## config.mk

```make
export PLATFORM = asap7
export DESIGN_NAME = fft_operand_loader
export DESIGN_NICKNAME = d
export VERILOG_FILES = /design/src/rtl/fft_operand_loader.sv
export SDC_FILE = /design/constraint.sdc
export NUM_CORES = 1
export LEC_CHECK = 0
export ABC_AREA = 1
export BUFFER_PORTS_ARGS = -buffer_cell BUFx2_ASAP7_75t_R
export CAP_MARGIN = 20
export CORE_MARGIN = 2
export CORE_UTILIZATION = 40
export CORNER = TC
export DETAILED_ROUTE_END_ITERATION = 6
export RECOVER_POWER = 100
export SYNTH_ARGS = -nofsm -noshare
export SYNTH_HDL_FRONTEND = slang
export SYNTH_SLANG_ARGS = --single-unit
```

## constraint.sdc

```tcl
# times in ps, capacitances in fF
create_clock -name clk_i -period 215 [get_ports clk_i]
set_clock_uncertainty 20 [all_clocks]
set_input_delay 21.5 -clock clk_i [delete_from_list [all_inputs] [get_ports clk_i]]
set_output_delay 21.5 -clock clk_i [all_outputs]
set_load 1 [all_outputs]
```

## src/rtl/fft_operand_loader.sv

```systemverilog
// Operand loader for the 8-bit butterfly: synchronises the board switches,
// debounces the step key, sequences manual entry of W, B and A from the data
// switches, and offers the finished operand set over a valid/ready handshake.
module fft_operand_loader #(
  parameter int unsigned DATA_W          = 8,
  parameter int unsigned SYNC_STAGES     = 2,
  parameter int unsigned DEBOUNCE_CYCLES = 4
) (
  input  logic              clk_i,
  input  logic              rst_ni,
  input  logic [9:0]        sw_i,
  input  logic              ops_ready_i,
  output logic              ops_valid_o,
  output logic [DATA_W-1:0] twiddle_o,
  output logic [DATA_W-1:0] re_b_o,
  output logic [DATA_W-1:0] im_b_o,
  output logic [DATA_W-1:0] re_a_o,
  output logic [DATA_W-1:0] im_a_o,
  output logic [7:0]        led_o
);

  localparam int unsigned CntW = (DEBOUNCE_CYCLES > 1) ? $clog2(DEBOUNCE_CYCLES) : 1;
  localparam logic [CntW-1:0] CntMax = CntW'(DEBOUNCE_CYCLES - 1);

  typedef enum logic [2:0] {
    StIdle  = 3'd0,
    StLdW   = 3'd1,
    StLdReb = 3'd2,
    StLdImb = 3'd3,
    StLdRea = 3'd4,
    StLdIma = 3'd5,
    StOffer = 3'd6
  } state_e;

  // ---------------------------------------------------------------------------
  // Switch synchroniser
  // ---------------------------------------------------------------------------
  logic [9:0] sync_q [SYNC_STAGES];
  logic [9:0] s_sw;
  logic       s_en;
  logic       s_step;
  logic [DATA_W-1:0] s_data;

  // Shift every switch bit through SYNC_STAGES flops.
  always_ff @(posedge clk_i or negedge rst_ni) begin
    if (!rst_ni) begin
      for (int i = 0; i < SYNC_STAGES; i++) begin
        sync_q[i] <= '0;
      end
    end else begin
      sync_q[0] <= sw_i;
      for (int i = 1; i < SYNC_STAGES; i++) begin
        sync_q[i] <= sync_q[i-1];
      end
    end
  end

  assign s_sw   = sync_q[SYNC_STAGES-1];
  assign s_en   = s_sw[9];
  assign s_step = s_sw[8];
  assign s_data = s_sw[DATA_W-1:0];

  // ---------------------------------------------------------------------------
  // Step key debouncer
  // ---------------------------------------------------------------------------
  logic [CntW-1:0] db_cnt_q, db_cnt_d;
  logic            db_level_q, db_level_d;
  logic            step_q, step_d;

  // Count consecutive cycles the key disagrees with the accepted level; a rising
  // acceptance produces a one-cycle step pulse.
  always_comb begin
    db_cnt_d   = db_cnt_q;
    db_level_d = db_level_q;
    step_d     = 1'b0;
    if (s_step == db_level_q) begin
      db_cnt_d = '0;
    end else if (db_cnt_q == CntMax) begin
      db_level_d = s_step;
      db_cnt_d   = '0;
      step_d     = s_step;
    end else begin
      db_cnt_d = db_cnt_q + 1'b1;
    end
  end

  // Debouncer state.
  always_ff @(posedge clk_i or negedge rst_ni) begin
    if (!rst_ni) begin
      db_cnt_q   <= '0;
      db_level_q <= 1'b0;
      step_q     <= 1'b0;
    end else begin
      db_cnt_q   <= db_cnt_d;
      db_level_q <= db_level_d;
      step_q     <= step_d;
    end
  end

  // ---------------------------------------------------------------------------
  // Entry FSM
  // ---------------------------------------------------------------------------
  state_e state_q, state_d;
  logic   ops_valid_q, ops_valid_d;
  logic   cap_w, cap_reb, cap_imb, cap_rea, cap_ima;

  // State register.
  always_ff @(posedge clk_i or negedge rst_ni) begin
    if (!rst_ni) begin
      state_q <= StIdle;
    end else begin
      state_q <= state_d;
    end
  end

  // Next state: dropping enable wins over both step and handshake.
  always_comb begin
    state_d = state_q;
    if (state_q == StIdle) begin
      if (s_en) state_d = StLdW;
    end else if (!s_en) begin
      state_d = StIdle;
    end else begin
      case (state_q)
        StLdW:   if (step_q) state_d = StLdReb;
        StLdReb: if (step_q) state_d = StLdImb;
        StLdImb: if (step_q) state_d = StLdRea;
        StLdRea: if (step_q) state_d = StLdIma;
        StLdIma: if (step_q) state_d = StOffer;
        StOffer: if (ops_valid_q && ops_ready_i) state_d = StLdW;
        default: state_d = StIdle;
      endcase
    end
  end

  // Outputs: capture strobes per operand and the registered valid.
  always_comb begin
    cap_w       = 1'b0;
    cap_reb     = 1'b0;
    cap_imb     = 1'b0;
    cap_rea     = 1'b0;
    cap_ima     = 1'b0;
    if (s_en && step_q) begin
      case (state_q)
        StLdW:   cap_w   = 1'b1;
        StLdReb: cap_reb = 1'b1;
        StLdImb: cap_imb = 1'b1;
        StLdRea: cap_rea = 1'b1;
        StLdIma: cap_ima = 1'b1;
        default: ;
      endcase
    end
    // Valid is high exactly while the registered state is OFFER.
    ops_valid_d = (state_d == StOffer);
  end

  // ---------------------------------------------------------------------------
  // Operand registers
  // ---------------------------------------------------------------------------
  logic [DATA_W-1:0] twiddle_q, re_b_q, im_b_q, re_a_q, im_a_q;

  // Each operand changes only on its own capture strobe.
  always_ff @(posedge clk_i or negedge rst_ni) begin
    if (!rst_ni) begin
      twiddle_q   <= '0;
      re_b_q      <= '0;
      im_b_q      <= '0;
      re_a_q      <= '0;
      im_a_q      <= '0;
      ops_valid_q <= 1'b0;
    end else begin
      if (cap_w)   twiddle_q <= s_data;
      if (cap_reb) re_b_q    <= s_data;
      if (cap_imb) im_b_q    <= s_data;
      if (cap_rea) re_a_q    <= s_data;
      if (cap_ima) im_a_q    <= s_data;
      ops_valid_q <= ops_valid_d;
    end
  end

  assign ops_valid_o = ops_valid_q;
  assign twiddle_o   = twiddle_q;
  assign re_b_o      = re_b_q;
  assign im_b_o      = im_b_q;
  assign re_a_o      = re_a_q;
  assign im_a_o      = im_a_q;
  assign led_o       = {5'b0, state_q};

endmodule
```

# Yosys cells after proc, flatten, opt, wreduce, memory -nomap -nowiden
# Cells that the tools add are included.
# W data, S select, Z words.
[classes]
n_addsub = 1
n_eq_ne = 9
mux = 24
bitwise_logic = 1
n_reduce_logical = 4
[ops]
columns = ["cell", "count"]
rows = [
  ["$mux W3", 9],
  ["$pmux W3 S6", 1],
  ["$eq A3 B3 Y1 const B", 4],
  ["$mux W1", 12],
  ["$eq A3 B2 Y1 const B", 2],
  ["$mux W2", 2],
  ["$eq A3 B1 Y1 const B", 1],
  ["$logic_not A3 Y1", 1],
  ["$add A2 B1 Y2 const B", 1],
  ["$eq A2 B2 Y1 const B", 1],
  ["$logic_and A1 B1 Y1", 2],
  ["$reduce_and A2 Y1", 1],
  ["$eq A1 B1 Y1", 1],
  ["$not A1 Y1", 1],
]
[word_totals]
register_bits = 68
input_bits = 13
output_inout_bits = 49
elab_cells = 51

# Longest topological paths before layout
[logic_depth]
ltp_word = 6
mapped_depth = 7
mapped_depth_nobuf = 6

# Worst setup path before layout
# OpenSTA, ideal clock, no wires.
[synth_timing]
path_kind = "flip-flop to flip-flop"
start = "reg state_q[2]"
end = "reg twiddle_q[0], in the netlist twiddle_o[0]"
setup_time_ps = 21.6
arrival_ps = 210.3
required_time_ps = 173.4
path_slack_ps = -36.9
path_stages_with_launch = 6
path_buffers = 0
period_less_slack_ps = 251.9
cell_sequence = "DFFASRHQNx1 INVx3 NOR2x2 NAND2x2 NOR2x1 NOR2x1"
[synth_via]
elab_chain_len = 3
[synth_rtl]
columns = ["item", "line", "text"]
rows = [
  ["start: declaration", "103", "state_e state_q, state_d;"],
  ["start signal: assignment", "110", "state_q <= StIdle;"],
  ["start signal: assignment", "112", "state_q <= state_d;"],
  ["$eq A3 B1 Y1", "144", "case (state_q)"],
  ["$mux W1", "144", ""],
  ["$mux W1", "143", "if (s_en && step_q) begin"],
  ["end signal: assignment", "172", "if (cap_w) twiddle_q <= s_data;"],
  ["end: declaration", "160", "logic [DATA_W-1:0] twiddle_q, re_b_q, im_b_q, re_a_q, im_a_q;"],
]
# Every way passes these cells.
# A chain may end at the register's enable or synchronous reset.

# Final worst setup path
[layout_timing]
start = "reg state_q[2]"
end = "reg re_a_q[3], in the netlist re_a_o[3]"
[layout_via]
elab_chain_len = 3
[layout_rtl]
columns = ["item", "line", "text"]
rows = [
  ["$eq A3 B3 Y1", "144", ""],
  ["$mux W1", "144", ""],
  ["$mux W1", "143", ""],
  ["end signal: assignment", "175", "if (cap_rea) re_a_q <= s_data;"],
  ["end: declaration", "160", ""],
]
# Every way passes these cells.

==> reports/metrics.yaml <==
finish:
  nets: 539
  antenna_cells: 0
  final_cell_area_um2: 65.2
  multi_input_area_um2: 16.7
  fillers: 632
  area_growth_pct: 39.0
  stdcell_count: 608
  final-seq-area_um2: 25.8
  layout-drive-gt1-share_pct: 34.2
route:
  drt-total-wl_um: 983
  drt_iter0_markers: 66
  vias: 3262
  drc: 0
  routedWlPerCell_um: 1.62
  vias_per_cell: 5.37
  dr.pass1.iters: 2
  ant_nets: 0
power:
  power.leakage_uw: 0.0522
  intPower_uw: 515
  peakVddDrop_mv: 5.47
  fin_total_pwr_uw: 803
  pwr-share-clk_pct: 30.9
  share_comb_of_total_power_pct: 28.1
  power_frac_seq_pct: 41.0
  power_per_cell_area_nw_per_um2: 12300
  p_switching_uw: 288
  switching_share_pct: 35.8
grt:
  grt_max_degree: 36
  grt.total_usage_pct: 5.59
  grt_pass1_vias: 3090
  grt_pass1_wl_mm: 1.59
  grt_use_m4_pct: 2.43
  overflow: 0
  grt_util_m3_pct: 10.7
  grt_use_m2_pct: 12.1
  top_usage_layer: "M2"
worst_setup_path:
  reg2reg_from: "state_q[2]"
  reg2reg_depth: 7
  path_class: "reg2reg"
  crit_start: "state_q[2]"
  reg2reg_slack_ps: -21
  cp_cell_sequence: "BUFx6f, BUFx12f, NOR2x2, NAND2x2, NOR2x2, NAND2x1, NAND2x1"
  crit_path_end_kind: "flop"
  slowest_stage: "DFFASRHQNx1"
  r2r_end: "re_a_o[3]"
  max_stage_delay_ps: 62
  worstSetupStartpointType: "flop"
  crit_arrival_ps: 260
  crit_path_end: "re_a_o[3]"
  cp.required_ps: 239
  cp_max_fo: 8
yosys:
  synth_adder_area_share_pct: 0
  syn_inst: 316
  synth_cell_type_count: 23
  synth_area_leaders: "DFFASRHQNx1, NAND2x1, NOR2x1"
  synth_top_cell_by_area: "DFFASRHQNx1"
  ys_warn_count: 1
  syn_area_um2: 46.9
  synthSimpleGateAreaFrac_pct: 22.4
  ys_ff_latch: 68
  synth-compound-area-share_pct: 12.0
  synthXorXnorAreaFrac_pct: 0.342
  synth_top_area_share_pct: 54.9
  yosysSeqAreaShare_pct: 54.9
  synth_area_per_cell_um2: 0.149
  synth_comb_area_leader: "simple AND/OR/NAND/NOR gates"
timing:
  setup_viol_count_final: 50
  slew_viol_final: 0
  min_period_over_period_pct: 110
  finalCriticalPeriod_ps: 236
  maxSlewHeadroom_pct: 49.2
  tightestPinTransition_ps: 162
  max_clock_freq_mhz: 4240
  grt_setup_unrepaired: "true"
  finalWorstSetupSlack_ps: -21.0
  finalHoldViolCount: 0
floorplanning:
  rows: 39
  io_pins: 62
  dieArea_um2: 220
  die_w_um: 14.8
  core_area_um2: 113
  fp.dieH_um: 14.8
  start_util_pct: 41.5
placement:
  placed_area_um2: 57.9
  dp.cells: 531
  numPortBuffers: 56
  gp_congestion: 0.534
  dp_hpwl_um: 688
status:
  violations: "negative setup slack"
  status: "finished, violations left"
clocking:
  tritoncts: "built"
  clockBufferDepth: 2
  h-tree-depth: 3
  cts_root_buf: "BUFx4"
  clock_sinks: 68
  clock_latency_ps: 64
  clkTransAtPathRegs_ps: 25
  cts_buffers: 9
flow_run:
  drv_cap: 0
worst_hold_path:
  hp-class: "in2reg"
==> synth_stat cells <==
| cell | number |
|---|---|
| AND2x2 | 1 |
| AND3x1 | 18 |
| AO21x1 | 2 |
| AOI21x1 | 28 |
| BUFx12f | 1 |
| BUFx2 | 9 |
| BUFx3 | 2 |
| BUFx4f | 2 |
| BUFx6f | 1 |
| DFFASRHQNx1 | 68 |
| INVx1 | 65 |
| INVx11 | 1 |
| INVx3 | 2 |
| INVx5 | 1 |
| NAND2x1 | 42 |
| NAND2x2 | 4 |
| NAND3x1 | 1 |
| NOR2x1 | 39 |
| NOR2x2 | 7 |
| OAI21x1 | 19 |
| TIEHIx1 | 1 |
| TIELOx1 | 1 |
| XOR2x2 | 1 |
==> registers in the layout, summed over array words and instances, names as in the netlist <==
name and flops:
db_cnt_q 2, db_level_q 1, im_a_o 8, im_b_o 8
ops_valid_o 1, re_a_o 8, re_b_o 8, s_sw 10
state_q 3, step_q 1, sync_q 10, twiddle_o 8
==> cell usage in the layout (no fill, tap or decap), drive strengths merged <==
| master | instances |
|---|---|
| AO21 | 2 |
| NOR2 | 47 |
| BUF | 152 |
| INV | 74 |
| TIEHI | 68 |
| NAND3 | 1 |
| AOI21 | 28 |
| TIELO | 5 |
| AND2 | 1 |
| DFFASRHQN | 68 |
| AND3 | 18 |
| NAND2 | 46 |
| OAI21 | 19 |
| XOR2 | 1 |
==> per-layer routing <==
layer  part of all wire (%)  routed length (um)
M2                       39                 379
M6                        0                   0
M4                      9.0                  88
M5                      3.4                  33
M3                       49                 482
M7                        0                   0
==> kinds of logic (layout without fill, tap and decap cells) <==
group,after synthesis,count (layout)
buf+inv,84,226
xor+xnor,1,1
flops,68,68
other cells,2,73
compound gates,49,49
simple gates,112,113
==> power groups by stage <==
stage                     combinational [uW]  sequential (uW)  clock (uW)
after floorplan                          138              334           0
after global placement                   198              336           0
after detailed placement                 199              337           0
after CTS                                221              329         253
after global routing                     241              332         265
final                                    225              329         248
==> cell type report <==
class	instances	share of cell area, %
Clock inverter	5	0.670
Sequential cell	68	39.5
Clock buffer	10	1.72
Tap cell	78	3.49
Tie cell	73	4.89
Multi-Input combinational cell	163	25.6
Inverter	69	5.14
Timing Repair Buffer	142	19.0
==> worst max-delay path: cells and delay by family, from the launching register on <==
family	cells	cell delay (ps)
buffers and inverters	2	43
DFF	1	62
and+or+nand+nor	5	88
==> worst min-delay path by stage <==
stage	from	endpoint	slack, ps	depth (start not counted)
2_1_floorplan	rst_ni	db_cnt_q[0]	-20	0
3_3_place_gp	sw_i[6]	sync_q[16]	7	1
3_5_place_dp	sw_i[3]	sync_q[13]	7	1
4_1_cts	sw_i[6]	sync_q[16]	2	5
5_1_grt	sw_i[6]	sync_q[16]	0.5	5
6_report	sw_i[6]	sync_q[16]	3	5
==> through the flow <==
stage / TNS, ps / utilization [%] / hold WS [ps] / setup WS, ps
global route: -1134 / 57.7 / 0.477 / -30.3
floorplan: -829 / - / -19.7 / -36.9
global placement: -314 / 51.2 / 6.92 / -12.3
finish: -538 / 57.7 / 3.24 / -21.0
detailed placement: -391 / 51.2 / 7.02 / -15.2
CTS: -548 / 56.6 / 1.54 / -22.0
==> what timing repair did <==
item | CTS | global route
cloned | 1 | 0
hold endpoints to repair | 82 | 1
setup buffers | 6 | 8
pin swaps | 31 | 17
resized for setup | 19 | 11
endpoints found under the setup margin | 46 | 49
hold buffers | 46 | 1
(Power assumes the default switching activity.)
